$ cat src/rtl/instr_fetch_queue.sv
// Instruction fetch front-end: owns the fetch PC, issues one word read at a
// time to instruction memory, and buffers returned words with their PCs in a
// small FIFO that feeds decode. Redirects flush the FIFO, and any request
// still in flight is drained and discarded.
module instr_fetch_queue #(
    parameter int          DEPTH    = 4,
    parameter logic [31:0] RESET_PC = 32'h0000_0000
) (
    input  logic        clk,
    input  logic        rst,
    output logic        imem_req,
    output logic [31:0] imem_addr,
    input  logic        imem_ack,
    input  logic [31:0] imem_rdata,
    input  logic        redirect,
    input  logic [31:0] redirect_pc,
    output logic        inst_valid,
    output logic [31:0] inst,
    output logic [31:0] inst_pc,
    input  logic        inst_ready
);

    localparam int             AW       = $clog2(DEPTH);
    localparam logic [AW:0]    CNT_FULL = (AW+1)'(DEPTH);

    typedef enum logic {FETCH, DROP} state_t;

    state_t         r_state;
    state_t         w_state_nxt;
    logic [31:0]    r_fetch_pc;
    logic [31:0]    r_pend_addr;
    logic [AW:0]    r_count;
    logic [AW-1:0]  r_rd_ptr;
    logic [AW-1:0]  r_wr_ptr;
    logic [31:0]    r_mem_inst [DEPTH];
    logic [31:0]    r_mem_pc   [DEPTH];

    logic           w_req;
    logic [31:0]    w_addr;
    logic           w_fire;
    logic           w_push;
    logic           w_pop;
    logic           w_valid;
    logic [31:0]    w_redir_pc;

    // Request and handshake decode, all combinational from state; reset
    // masks the request so nothing is issued while rst is held.
    always_comb begin
        w_req      = !rst && ((r_state == FETCH && r_count != CNT_FULL) || r_state == DROP);
        w_addr     = (r_state == DROP) ? r_pend_addr : r_fetch_pc;
        w_fire     = w_req && imem_ack;
        w_push     = (r_state == FETCH) && w_fire && !redirect;
        w_valid    = !rst && (r_count != '0);
        w_pop      = w_valid && inst_ready;
        w_redir_pc = redirect_pc & 32'hFFFF_FFFC;
    end

    assign imem_req   = w_req;
    assign imem_addr  = w_addr;
    assign inst_valid = w_valid;
    assign inst       = w_valid ? r_mem_inst[r_rd_ptr] : 32'h0;
    assign inst_pc    = w_valid ? r_mem_pc[r_rd_ptr]   : 32'h0;

    // Next-state logic: a redirect with a request still unanswered must wait
    // out that request in DROP; an answered one simply loses its data.
    always_comb begin
        w_state_nxt = r_state;
        if (redirect) begin
            if (w_req && !imem_ack) begin
                w_state_nxt = DROP;
            end else begin
                w_state_nxt = FETCH;
            end
        end else if (r_state == DROP && w_fire) begin
            w_state_nxt = FETCH;
        end
    end

    // FSM state register.
    always_ff @(posedge clk or posedge rst) begin
        if (rst) begin
            r_state <= FETCH;
        end else begin
            r_state <= w_state_nxt;
        end
    end

    // Fetch PC and the address of a request being drained after a redirect.
    always_ff @(posedge clk or posedge rst) begin
        if (rst) begin
            r_fetch_pc  <= RESET_PC;
            r_pend_addr <= 32'h0;
        end else begin
            if (redirect) begin
                r_fetch_pc <= w_redir_pc;
            end else if (w_push) begin
                r_fetch_pc <= r_fetch_pc + 32'd4;
            end
            if (redirect && w_req && !imem_ack) begin
                r_pend_addr <= w_addr;
            end
        end
    end

    // FIFO occupancy and pointers; a redirect flushes and discards any
    // same-cycle push or pop.
    always_ff @(posedge clk or posedge rst) begin
        if (rst) begin
            r_count  <= '0;
            r_rd_ptr <= '0;
            r_wr_ptr <= '0;
        end else if (redirect) begin
            r_count  <= '0;
            r_rd_ptr <= '0;
            r_wr_ptr <= '0;
        end else begin
            if (w_push) begin
                r_wr_ptr <= r_wr_ptr + 1'b1;
            end
            if (w_pop) begin
                r_rd_ptr <= r_rd_ptr + 1'b1;
            end
            case ({w_push, w_pop})
                2'b10:   r_count <= r_count + 1'b1;
                2'b01:   r_count <= r_count - 1'b1;
                default: r_count <= r_count;
            endcase
        end
    end

    // FIFO storage; contents are only observed through a valid head, so no reset.
    always_ff @(posedge clk) begin
        if (w_push) begin
            r_mem_inst[r_wr_ptr] <= imem_rdata;
            r_mem_pc[r_wr_ptr]   <= r_fetch_pc;
        end
    end

endmodule

$ cat config.mk
export PLATFORM = ihp-sg13g2
export DESIGN_NAME = instr_fetch_queue
export DESIGN_NICKNAME = d
export VERILOG_FILES = /design/src/rtl/instr_fetch_queue.sv
export SDC_FILE = /design/constraint.sdc
export NUM_CORES = 1
export LEC_CHECK = 0
export ABC_AREA = 1
export BUFFER_PORTS_ARGS = -buffer_cell sg13g2_buf_2
export CAP_MARGIN = 20
export CELL_PAD_IN_SITES_DETAIL_PLACEMENT = 0
export CELL_PAD_IN_SITES_GLOBAL_PLACEMENT = 2
export CORE_MARGIN = 20
export CORE_UTILIZATION = 26
export DETAILED_ROUTE_END_ITERATION = 8
export HOLD_SLACK_MARGIN = 0.15
export PLACE_DENSITY_LB_ADDON = 0.1
export SLEW_MARGIN = 20
export SYNTH_ARGS = -nofsm -noshare
export SYNTH_HDL_FRONTEND = slang
export SYNTH_SLANG_ARGS = --single-unit
$ cat constraint.sdc
create_clock -name clk -period 3.15 [get_ports clk]
set_input_delay 0 -clock clk [delete_from_list [all_inputs] [get_ports clk]]
set_output_delay 0 -clock clk [all_outputs]
set_load 0.02 [all_outputs]
Word-level counts from Yosys, hierarchy flattened
Memories as Yosys holds them, arrays and structs flattened.
Index checks and enable logic that the tools add are counted.
Word-level totals
  input bits: 69
  bits in writable memories: 256
  flip-flop bits (word level): 72
  word-level logic and storage cells: 53
  memory bits (read-only): 0
  memories kept: 2
  bits in latches: 0
  output and inout bits: 98
Memories
  r_mem_inst: depth 4, bits a word 32, rd ports 1, clocked after Yosys merged registers in 0, write ports 1, RTL line 35  | logic [31:0] r_mem_inst [DEPTH];
  r_mem_pc: depth 4, bits a word 32, rd ports 1, clocked after Yosys merged registers in 0, write ports 1, RTL line 36  | logic [31:0] r_mem_pc [DEPTH];
Cells by class
  divide/modulo/power cells: 0
  muxes and demuxes: 16
  bitwise operators: 1
  order comparisons: 0
  multiply operators: 0
  shift operators: 0
  add/subtract/negate cells: 5
  eq/ne operators: 3
  reduce and logical (&&, ||, !) cells: 20
Operators with widths (number)
  32-bit two-way mux: 5
  32-bit by 3-bit adder with 32-bit output (second input constant): 1
  1-bit logical AND: 11
  2-bit two-way mux: 4
  3-bit one-hot mux with 2 select lines: 1
  2-bit nonzero test: 3
  3-bit nonzero test: 2
  1-bit two-way mux: 5
  2-bit by 1-bit adder with 2-bit output (second input constant): 2
  3-bit by 1-bit adder with 3-bit output (second input constant): 1
  1-bit logical NOT: 3
  3-bit two-way mux: 1
  3-bit inequality test (second input constant): 1
  3-bit by 1-bit subtractor with 3-bit output (second input constant): 1
  2-bit by 1-bit == test with 1-bit output (second input constant): 1
  2-bit == test (second input constant): 1
  1-bit logical OR: 1
  1-bit NOT: 1

Depth between registers and ports, before layout
Gate-level depths: netlist of run 1.
  depth after elaboration: 10
  depth in mapped cells: 14
  gate-level depth less buffers: 14

Least setup slack after synthesis of run 1
OpenSTA, ideal clock, no wires.
  kind: register -> register
  start point: register r_fetch_pc[5]
  end point: register r_fetch_pc[31]
  setup slack: 0.944 ns
  clock period less this slack: 2.206 ns
  setup time: 0.119 ns
  required time: 3.031 ns
  stages on the path, launching flop included: 15
  arrival time: 2.088 ns
  path buffers: 0
  cells stage by stage: dfrbpq_1 -> inv_2 -> nor3_2 -> nand4_1 -> nor3_2 -> nand4_1 -> nor3_2 -> nand4_1 -> nor3_2 -> nand4_1 -> nor3_2 -> nand3_1 -> nand2_1 -> nand3_1 -> nand2_1
On the way
  longest elaborated chain between the ends: 3
Ends and longest elaborated chain
  start, declared: RTL line 30  | logic [31:0] r_fetch_pc;
  start signal, assigned: RTL line 95  | r_fetch_pc <= w_redir_pc;
  start signal, assigned: RTL line 97  | r_fetch_pc <= r_fetch_pc + 32'd4;
  32-bit by 3-bit adder with 32-bit output: RTL line 97
  32-bit two-way mux: RTL line 96  | end else if (w_push) begin
  32-bit two-way mux: RTL line 94  | if (redirect) begin
Every way passes these cells. The select of a mux whose other input is x is not followed.
A chain may end at the register's enable or synchronous reset.

Worst setup path in the final report of run 1
  start point: register r_fetch_pc[3]
  end point: register r_fetch_pc[31]
Same word-level chain as after synthesis.

==> run_results.csv, run 1 <==
group,metric,value,unit
die,die_h,365.6,um
yosys,avgSynthCellArea,15.76,um2
min_path,hold_class,"register to register",
clocking,htreeDepth,3,
yosys,ys.warnings.count,1,
yosys,synth.ff_latch_count,318,
die,core,104400,um2
timing,finClkSkew,0.003218,ns
worst_setup_path,cp.buffers_inverters,0,
timing,drv_fanout,0,
placed_design,globalplace.congestion,0.5038,
clocking,cts_tree,"done",
timing,final.min_clock_period,2.581,ns
yosys,synth_compound_area_share,17.12,%
final_layout,nNetsFinal,2433,
routing,wl,63490,um
final_layout,area_delta_synth_final,26.85,%
timing,finalSetupViolCount,0,
timing,period_share,81.92,%
worst_setup_path,crit_top_cell,"nor3_2",
die,die-area,133600,um2
placed_design,hpwl,47670,um
die,std_cell_rows,85,
timing,fmax,0.3875,GHz
routing,via_per_inst,5.409,
timing,worst_pin_slew,0.6259,ns
worst_setup_path,arrival,2.74,ns
outcome,status,"completed",
power,p_leak,4492,nW
yosys,synthMuxAreaShare,1.975,%
global_route,grt_pass1_vias,13810,
yosys,synth_simple_gate_area_share,17.61,%
global_route,globalRoute.totalOverflow,0,
timing,finalHoldViolCount,0,
routing,vias,12780,
timing,slew_headroom,75.04,%
flow_run,timing.max_cap.violations,0,
clocking,cts_setup_buffers,0,
worst_setup_path,crit_path_max_incr_delay,0.28,ns
placed_design,post-place-cells,2229,
timing,rsz0062_at_grt,"false",
yosys,yosys.area.top_type,"dfrbpq_1",
global_route,track_usage,6.156,%
yosys,ys_seq_area_share,56.54,%
placed_design,place_area,31350,um2
timing,slew_violations,0,
die,io_pins,167,
worst_setup_path,path_delay_family,"simple AND/OR/NAND/NOR gates",
worst_setup_path,cp.required,3.31,ns
worst_setup_path,critical_path_class,"register to register",
yosys,synth_area,27560,um2
final_layout,final_util,33.48,%
power,vdd_drop_max,0.008653,V
power,fin_total_pwr,13.53,mW
yosys,synth_comb_area_leader,"simple AND/OR/NAND/NOR gates",
clocking,clk_pin_slew_worst_paths,0.03,ns
worst_setup_path,slowest_stage,"nand4_1",
final_layout,antenna_cells,0,
yosys,synthTopCellsByArea,"dfrbpq_1, o21ai_1, nand2_1, a21oi_1, nand2b_1",
yosys,synthCells,1748,
worst_setup_path,start_kind,"register",
timing,timing.hold.ws,0.2632,ns
global_route,antenna_found_initial,0,
routing,drc,0,
die,die_x,365.6,um
worst_setup_path,worstPathCellList,"nand2_2 -> nor3_2 -> nand4_1 -> nor3_2 -> nand4_1 -> nor3_2 -> nand4_1 -> nor3_2 -> nand4_1 -> nor3_2 -> nand3_1 -> nand2_1 -> nand3_1 -> nand2_1",
routing,drt.antenna.violating_nets,0,
clocking,insertion_delay,0.27,ns
timing,fin_ws,0.5695,ns
yosys,synth.distinct_cells,25,
routing,firstDrtPassIters,4,
die,n_tap_cell,0,
clocking,root_buffer,"buf_16",
yosys,yosys.area_share.xor_xnor,0.3687,%
final_layout,final_area,34950,um2
final_layout,drive_gt1_share,9.564,%
clocking,cts-buffers-inserted,49,
clocking,clock_sinks,318,
die,start_util,26.39,%
power,power.density,387.1,nW/um2
yosys,synth_top_area_share,56.54,%
placed_design,place.port_buffers,162,
clocking,clock_path_buffers,3,
routing,first_iter_violations,350,
placed_design,place_worst_setup_slack,0.4789,ns
routing,routedWlPerCell,26.87,um
worst_setup_path,end_kind,"register",
worst_setup_path,critPathMaxFanout,5,
timing,tns,0,ns
final_layout,layout.cells.non_filler,2363,
global_route,grt_pass1_wl,95630,um
global_route,grt_max_degree,9,
-- sequential cells by signal (all words and copies together), names as in the netlist --
signal	cells
r_rd_ptr	2
r_fetch_pc	30
r_mem_inst	128
r_pend_addr	32
r_wr_ptr	2
r_count	3
r_state	1
r_mem_pc	120
-- power by group --
group | switching, mW | internal (mW)
sequential | 0.375 | 7.18
combinational | 1.37 | 1.06
clock | 1.27 | 2.27
total | 3.02 | 10.5
-- area by class of cell --
cell class,count,area (um2)
sequential,318,15580
tie,250,1814
clock buffer,49,2223
inverter,147,803.8
fill,6969,69460
clock inverter,1,7.258
timing repair buffer,446,4313
multi-input combinational,1152,10220
-- routing by layer --
layer | vias up | global-route usage, % | routed length [um]
Metal4 | 4 | 0 | 137
Metal2 | 5709 | 13.33 | 31870
Metal5 | - | 0 | 51
Metal3 | 51 | 11.42 | 31430
Metal1 | 7017 | - | -
-- what timing repair did --
| item | in CTS | in global routing |
|---|---|---|
| hold endpoints to repair | 171 | 0 |
| hold buffers | 84 | 0 |
| gates resized for setup | 0 | 0 |
-- tightest hold or removal path, cell delays in order, from the launching register on --
cell	delay, ns
dfrbpq_1	0.18
inv_1	0.03
a21oi_1	0.03
-- synthesized netlist by cell type, drive strengths merged --
master,n
nand4,5
inv,147
nand2b,127
xnor2,7
nand3,96
a21oi,136
nor2b,1
tielo,1
mux2,30
a21o,1
and2,1
dfrbpq,318
buf,129
o21ai,361
nand2,338
tiehi,1
nand3b,3
nor2,18
nor3,10
a22oi,18
-- final timing paths --
kind / start / end / slack, ns / cells after the start
min reg2reg: r_pend_addr[1]$_DFFE_PP0P_ / r_pend_addr[1]$_DFFE_PP0P_ / 0.26 / 2
min: r_pend_addr[1]$_DFFE_PP0P_ / r_pend_addr[1]$_DFFE_PP0P_ / 0.26 / 2
max in group asynchronous: rst / r_fetch_pc[4]$_DFFE_PP0P_ / 1.98 / 6
max: r_fetch_pc[3]$_DFFE_PP0P_ / r_fetch_pc[31]$_DFFE_PP0P_ / 0.57 / 14
max reg2reg: r_fetch_pc[3]$_DFFE_PP0P_ / r_fetch_pc[31]$_DFFE_PP0P_ / 0.57 / 14
min in group asynchronous: rst / r_count[2]$_DFFE_PP0P_ / 0.36 / 3
-- layout by cell type (no fill, tap or decap) --
cell | Yosys | layout
nor2b_1 | 1 | 1
buf_16 | 0 | 49
a22oi_1 | 18 | 18
nand2_2 | 1 | 1
nand3_1 | 96 | 96
nor3_2 | 5 | 5
dlygate4sd3_1 | 0 | 84
buf_4 | 1 | 2
and2_1 | 1 | 1
nor2_1 | 17 | 17
dfrbpq_1 | 318 | 318
nand3b_1 | 3 | 3
buf_2 | 0 | 165
mux2_1 | 30 | 30
a21o_1 | 1 | 1
a21oi_1 | 136 | 136
nand4_1 | 5 | 5
xnor2_1 | 7 | 7
nor3_1 | 5 | 5
nor2_2 | 1 | 1
o21ai_1 | 361 | 361
inv_1 | 145 | 145
nand2b_1 | 127 | 127
nand2_1 | 337 | 337
inv_2 | 2 | 3
tielo | 1 | 2
buf_1 | 128 | 195
tiehi | 1 | 248
-- logic make-up after synthesis --
kind of cell / Yosys count
other: 2
flip-flops: 318
multiplexers: 30
buffers and inverters: 276
AO/OA/AOI/OAI: 516
AND/OR/NAND/NOR: 599
XOR/XNOR: 7
No activity file was read; power rests on OpenSTA's default activity.
==> run 2, diff against run 1 <==
clock period = 2.5 ns   (was 3.15 ns; I/O delays follow)
==> run 2 against run 1 <==
  * First-iteration DRC count down 0.57%
  * Utilization up 0.40 points
  * Final cell count up 1.7%
  * Sequential share of layout area down 0.52 points
  * Die area unchanged
  * Hold slack better by 0.0054 ns
  * Non-clock buffer count up 41
  * Combinational power up 27%
  * Clock-buffer cell count unchanged
  * Global-route usage about the same
  * Largest power group unchanged
==> run_results.csv, run 2 (synthesis results as in run 1) <==
group,metric,value,unit
global_route,grtUsagemetal4,0,%
routing,firstDrtPassIters,4,
placed_design,place_worst_setup_slack,0.09058,ns
routing,vias,12970,
power,vdd_drop_max,0.03243,V
outcome,status,"completed",
worst_setup_path,timing.rr.start,"r_fetch_pc[3]$_DFFE_PP0P_",
global_route,globalRoute.totalOverflow,0,
worst_setup_path,ff2ff_path_depth,17,
routing,wl,63410,um
worst_setup_path,end_kind,"register",
timing,fin_ws,0.1394,ns
power,clockPowerShare,26.1,%
timing,finalSetupViolCount,0,
power,p_sw,3.793,mW
power,fin_total_pwr,17.06,mW
routing,drt.antenna.violating_nets,0,
timing,tns,0,ns
worst_setup_path,critical_path_class,"register to register",
final_layout,final_util,33.88,%
routing,first_iter_violations,348,
worst_setup_path,cp.buffers_inverters,3,
worst_setup_path,cp.required,2.66,ns
final_layout,drive_gt1_share,10.23,%
final_layout,nNetsFinal,2474,
routing,routedWlPerCell,26.38,um
worst_setup_path,slowest_stage,"nand4_1",
final_layout,reg_top3,"r_mem_inst x128, r_mem_pc x120, r_pend_addr x32",
power,intPower,13.27,mW
worst_setup_path,r2r-end,"r_fetch_pc[29]$_DFFE_PP0P_",
worst_setup_path,crit_top_cell,"nor3_2",
min_path,hold_start,"r_pend_addr[0]$_DFFE_PP0P_",
routing,via_per_inst,5.395,
final_layout,antenna_cells,0,
timing,timing.hold.ws,0.2686,ns
timing,slew_violations,0,
global_route,grt_pass1_wl,95390,um
final_layout,largest_reg_flops,128,
worst_setup_path,critPathMaxFanout,4,
clocking,insertion_delay,0.28,ns
clocking,htreeDepth,3,
worst_setup_path,r2r_slack,0.14,ns
die,std_cell_rows,85,
timing,finClkSkew,0.006146,ns
clocking,cts-buffers-inserted,49,
global_route,antenna_found_initial,0,
worst_setup_path,crit_path_max_incr_delay,0.21,ns
timing,worst_pin_slew,0.3419,ns
timing,finalHoldViolCount,0,
timing,period_share,94.42,%
die,n_tap_cell,0,
routing,drc,0,
global_route,track_usage,6.147,%
worst_setup_path,start_kind,"register",
global_route,grt_pass1_vias,13750,
die,die_x,365.6,um
global_route,busiest_layer,"Metal2",
min_path,holdPathEnd,"r_pend_addr[0]$_DFFE_PP0P_",
timing,rsz0062_at_grt,"true",
clocking,root_buffer,"buf_16",
global_route,grt_use_metal3,11.19,%
final_layout,mostFrequentLayoutCell,"o21ai_1",
worst_setup_path,worstPathCellList,"nand2_2 -> nor3_2 -> nand4_1 -> nor3_2 -> nand4_1 -> buf_2 -> nor3_2 -> nand4_1 -> buf_2 -> nor3_2 -> nand4_1 -> nor3_2 -> buf_2 -> nand2_2 -> nand2_2 -> nand3_1 -> nand3_1",
clocking,clock_sinks,318,
routing,dr_wl_metal4,460,um
timing,final.min_clock_period,2.361,ns
global_route,grt_util_metal2,13.58,%
power,power.density,482.4,nW/um2
die,start_util,26.39,%
worst_setup_path,arrival,2.52,ns
power,p_comb_share,18.1,%
die,core,104400,um2
power,power_frac_seq,55.8,%
final_layout,final_cell_mix,"o21ai_1, nand2_1, dfrbpq_1, tiehi, buf_1",
die,die-area,133600,um2
placed_design,globalplace.congestion,0.5034,
timing,slew_headroom,86.36,%
routing,wl_metal3,31600,um
power,p_leak,4479,nW
min_path,min_path_cells,2,
final_layout,area_delta_synth_final,28.39,%
min_path,hold_class,"register to register",
timing,drv_fanout,0,
routing,wl_metal2,31340,um
placed_design,hpwl,48000,um
die,die_h,365.6,um
placed_design,place.port_buffers,162,
final_layout,top_register,"r_mem_inst",
die,io_pins,167,
clocking,clock_path_buffers,3,
flow_run,timing.max_cap.violations,0,
clocking,cts_tree,"done",
clocking,clk_pin_slew_worst_paths,0.03,ns
timing,fmax,0.4236,GHz
power,swShare,22.23,%
worst_setup_path,path_delay_family,"simple AND/OR/NAND/NOR gates",
global_route,grt_max_degree,9,
-- run 2: power groups by stage --
stage	registers [mW]	clock network (mW)	logic (mW)
after floorplan	9.43	0	2.09
after global placement	9.57	0	3.03
after detailed placement	9.59	0	3.05
after CTS	9.54	4.56	3.18
after global routing	9.65	4.76	3.55
final	9.53	4.45	3.09
-- run 2: worst reg2reg max path, stage delays in order, from the launching register on --
cell and delay [ns]:
dfrbpq_2 0.19, nand2_2 0.07, nor3_2 0.13, nand4_1 0.21, nor3_2 0.15, nand4_1 0.13, buf_2 0.11, nor3_2 0.14
nand4_1 0.13, buf_2 0.12, nor3_2 0.15, nand4_1 0.20, nor3_2 0.17, buf_2 0.12, nand2_2 0.05, nand2_2 0.03
nand3_1 0.07, nand3_1 0.05
-- run 2: layer usage --
metal / up-vias / share of wire, %
Metal5: - / 0.021
Metal3: 70 / 50
Metal4: 2 / 0.73
Metal2: 5792 / 49
Metal1: 7105 / -
-- run 2: timing repair --
action                                  in CTS  in global routing
gates resized for setup                      0                  8
hold endpoints to repair                   174                  0
endpoints found under the setup margin       0                 32
setup buffers                                0                 18
hold buffers                                89                  0
-- run 2: metrics by stage --
stage / cell area [um2] / cells
after global placement: 31520 / 2247
final: 35380 / 2404
after global routing: 35380 / 2404
after detailed placement: 31520 / 2247
after floorplan: 29360 / 1996
after CTS: 35200 / 2386
-- run 2: final cells by class --
class	instances	area (um2)
tie	250	1814
clock buffer	49	2223
sequential	318	15580
inverter	147	814.7
timing repair buffer	487	4708
multi-input combinational	1152	10230
clock inverter	1	7.258
fill	6934	69030
-- run 2: worst max-delay path by stage --
| stage | start | to | slack (ns) | cells past startpoint |
|---|---|---|---|---|
| floorplan | r_fetch_pc[5]$_DFFE_PP0P_ | r_fetch_pc[31]$_DFFE_PP0P_ | 0.29 | 14 |
| global placement | r_fetch_pc[4]$_DFFE_PP0P_ | r_fetch_pc[31]$_DFFE_PP0P_ | 0.13 | 14 |
| detailed placement | r_fetch_pc[4]$_DFFE_PP0P_ | r_fetch_pc[31]$_DFFE_PP0P_ | 0.09 | 14 |
| CTS | r_fetch_pc[4]$_DFFE_PP0P_ | r_fetch_pc[31]$_DFFE_PP0P_ | 0.06 | 14 |
| global route | r_fetch_pc[2]$_DFFE_PP0P_ | r_fetch_pc[29]$_DFFE_PP0P_ | -0.06 | 17 |
| finish | r_fetch_pc[3]$_DFFE_PP0P_ | r_fetch_pc[29]$_DFFE_PP0P_ | 0.14 | 17 |
==> run 3, diff against run 2 <==
ABC_AREA = unset   (was 1)
GPL_TIMING_DRIVEN = 0   (was unset)
==> run 3 against run 2 <==
  * Die area up 2.2%
  * Cell area is 0.36% higher
  * Register-to-register slack improved by 0.33 ns
  * Synthesized cell count down 36%
  * Global-route usage up 0.34 points
  * Flip-flop and latch count is the same
  * Sequential power down 13%
  * Via count shrank 22%
  * Hold slack worse by 0.084 ns
  * Critical path type is now register to output port
  * Critical endpoint is now inst_pc[17]
  * Largest power group unchanged
  * Highest routed layer is now Metal4
==> run_results.csv, run 3 <==
group,metric,value,unit
outcome,status,"completed",
yosys,synth_commonest_cells,"dfrbpq_1, mux2_1, and2_1, mux4_1, buf_1",
routing,first_iter_violations,307,
min_path,holdPathEnd,"r_fetch_pc[17]$_DFFE_PP0P_",
worst_setup_path,arrival,2.23,ns
clocking,root_buffer,"buf_16",
die,n_tap_cell,0,
die,start_util,26.38,%
yosys,yosys.area.top_type,"dfrbpq_1",
placed_design,post-place-cells,1632,
placed_design,place_worst_setup_slack,0.2615,ns
final_layout,mostFrequentLayoutCell,"dfrbpq_1",
final_layout,final_util,33.17,%
routing,wl,68040,um
min_path,min_path_cells,5,
yosys,yosys.area_share.xor_xnor,0.6169,%
flow_run,timing.max_cap.violations,0,
timing,period_share,89.17,%
die,die_x,369.5,um
worst_setup_path,r2r_slack,0.47,ns
yosys,synth_compound_area_share,1.882,%
timing,slew_violations,0,
timing,final.min_clock_period,2.229,ns
timing,finalSetupViolCount,0,
clocking,cts_tree,"done",
yosys,ys.warnings.count,1,
min_path,hold_class,"input port to register",
routing,wl_metal2,35070,um
power,p_leak,4713,nW
global_route,grt_pass1_vias,11510,
yosys,synth_simple_gate_area_share,8.194,%
yosys,avgSynthCellArea,25.07,um2
yosys,synthCells,1126,
final_layout,nNetsFinal,1818,
die,io_pins,167,
clocking,insertion_delay,0.28,ns
yosys,synth_top_area_share,55.18,%
clocking,cts_resized,0,
worst_setup_path,timing.rr.start,"r_fetch_pc[15]$_DFFE_PP0P_",
yosys,synth.ff_latch_count,318,
placed_design,globalplace.congestion,0.5014,
final_layout,drive_gt1_share,16.30,%
global_route,track_usage,6.487,%
worst_setup_path,cp.required,2.50,ns
worst_setup_path,critPathMaxFanout,8,
worst_setup_path,r2r-end,"r_fetch_pc[22]$_DFFE_PP0P_",
yosys,ys_seq_area_share,55.18,%
worst_setup_path,crit_top_cell,"buf_1",
die,core,107000,um2
routing,via_per_inst,5.779,
die,std_cell_rows,86,
clocking,cts-buffers-inserted,49,
timing,finalHoldViolCount,0,
yosys,synthTopCellsByArea,"dfrbpq_1, mux2_1, mux4_1, and2_1, buf_16",
worst_setup_path,crit_path_max_incr_delay,0.44,ns
die,die-area,136600,um2
final_layout,antenna_cells,0,
timing,fin_ws,0.2707,ns
final_layout,reg_top3,"r_mem_inst x128, r_mem_pc x120, r_pend_addr x32",
routing,wl_metal3,31930,um
timing,finClkSkew,0.004366,ns
power,power.density,415.9,nW/um2
routing,drt.antenna.violating_nets,0,
yosys,synth_comb_area_leader,"multiplexers",
global_route,antenna_found_initial,0,
power,fin_total_pwr,14.77,mW
timing,slew_headroom,80.31,%
routing,routedWlPerCell,38.93,um
routing,vias,10100,
clocking,clock_path_buffers,3,
final_layout,final_cell_mix,"dfrbpq_1, mux2_1, tiehi, buf_2, buf_1",
timing,worst_pin_slew,0.4936,ns
yosys,synthMuxAreaShare,27.65,%
min_path,hold_start,"redirect",
clocking,clk_pin_slew_worst_paths,0.03,ns
worst_setup_path,start_kind,"register",
global_route,grt_pass1_wl,97280,um
timing,rsz0062_at_grt,"false",
yosys,synth_area,28230,um2
routing,dr_wl_metal4,1040,um
final_layout,nFillCells,6788,
worst_setup_path,end_kind,"output port",
final_layout,layout.cells.non_filler,1748,
final_layout,largest_reg_flops,128,
placed_design,place.port_buffers,161,
worst_setup_path,ff2ff_path_depth,9,
die,die_h,369.5,um
routing,firstDrtPassIters,4,
final_layout,area_delta_synth_final,25.76,%
final_layout,top_register,"r_mem_inst",
routing,drc,0,
yosys,synth.distinct_cells,35,
yosys,synth_top_flop_cell,"dfrbpq_1",
worst_setup_path,critical_path_class,"register to output port",
worst_setup_path,slowest_stage,"buf_1",
timing,drv_fanout,0,
placed_design,hpwl,51140,um
clocking,htreeDepth,3,
timing,timing.hold.ws,0.1847,ns
power,vdd_drop_max,0.01154,V
timing,fmax,0.4486,GHz
global_route,grt_max_degree,9,
clocking,clock_sinks,318,
yosys,yosysMostFrequentCell,"dfrbpq_1",
global_route,globalRoute.totalOverflow,0,
worst_setup_path,worstPathCellList,"buf_2 -> buf_1 -> buf_1 -> buf_1 -> mux4_1 -> and2_1 -> buf_2",
==> run 3: changes by cell type in the layout (fill, tap and decap cells not counted), sizes merged, moves of 23 or more <==
cell | previous run | this run
mux2 | 30 | 300
nand2 | 338 | 46
dlygate4sd3 | 89 | 66
inv | 148 | 20
o21ai | 361 | 43
and2 | 1 | 66
nand2b | 127 | 2
buf | 447 | 418
mux4 | 0 | 62
a21oi | 136 | 6
nand3 | 96 | 38
==> run 3: worst max-delay path by stage <==
stage	startpoint	to	slack [ns]	cells past startpoint
4_1_cts	r_rd_ptr[0]$_DFFE_PP0P_	inst_pc[20]	0.09	7
3_5_place_dp	rst	inst[27]	0.26	12
2_1_floorplan	rst	r_mem_inst[3][0]$_DFFE_PP_	0.45	7
6_report	r_rd_ptr[0]$_DFFE_PP0P_	inst_pc[17]	0.27	7
5_1_grt	r_rd_ptr[0]$_DFFE_PP0P_	inst_pc[19]	0.009	7
3_3_place_gp	rst	r_pend_addr[2]$_DFFE_PP0P_	-0.86	6
==> run 3: layout make-up <==
class	count	area (um2)	area share, %
Multi-Input combinational cell	676	10820	30.49
Clock inverter	1	7.258	0.02044
Buffer	111	1713	4.824
Tie cell	250	1814	5.110
Sequential cell	318	15580	43.88
Clock buffer	49	2223	6.260
Timing Repair Buffer	324	3242	9.132
Inverter	19	103.4	0.2913
==> run 3: metal layers <==
| metal | global-route usage [%] | share of wire, % | up-vias |
|---|---|---|---|
| Metal1 | - | - | 5374 |
| Metal2 | 15.10 | 52 | 4649 |
| Metal3 | 11.10 | 47 | 78 |
| Metal4 | 0.1231 | 1.5 | 0 |
| Metal5 | 0 | 0 | - |
==> run 3: timing repair <==
action,4_1_cts,5_1_grt
setup buffers,0,0
endpoints found under the hold margin,172,0
hold buffers,66,0
==> run 3: report_power, final <==
part	internal (mW)	total, mW	switching (mW)
Combinational	1.14	1.98	0.833
Clock	2.86	4.47	1.61
Sequential	8.05	8.32	0.272
==> run 3: logic make-up (layout without fill, tap and decap cells) <==
| group | Yosys count | in the layout |
|---|---|---|
| AOI/OAI and AO/OA | 57 | 57 |
| xor gates and xnor gates | 12 | 12 |
| buffers and inverters | 130 | 504 |
| DFF | 318 | 318 |
| muxes | 362 | 362 |
| other | 2 | 250 |
| and+or+nand+nor | 245 | 245 |
==> run 3: worst max-delay path, delay by kind of cell (launching register included) <==
| kind | cells | cell delay [ns] |
|---|---|---|
| buffers and inverters | 5 | 1.34 |
| multiplexers | 1 | 0.34 |
| flip-flops | 1 | 0.17 |
| AND/OR/NAND/NOR | 1 | 0.10 |
==> run 3: metrics by stage <==
step,instance area [um2],setup TNS (ns)
after floorplan,30030,0
after global placement,31490,-160.20
after detailed placement,32200,0
after CTS,35510,0
after global routing,35510,0
final,35510,0
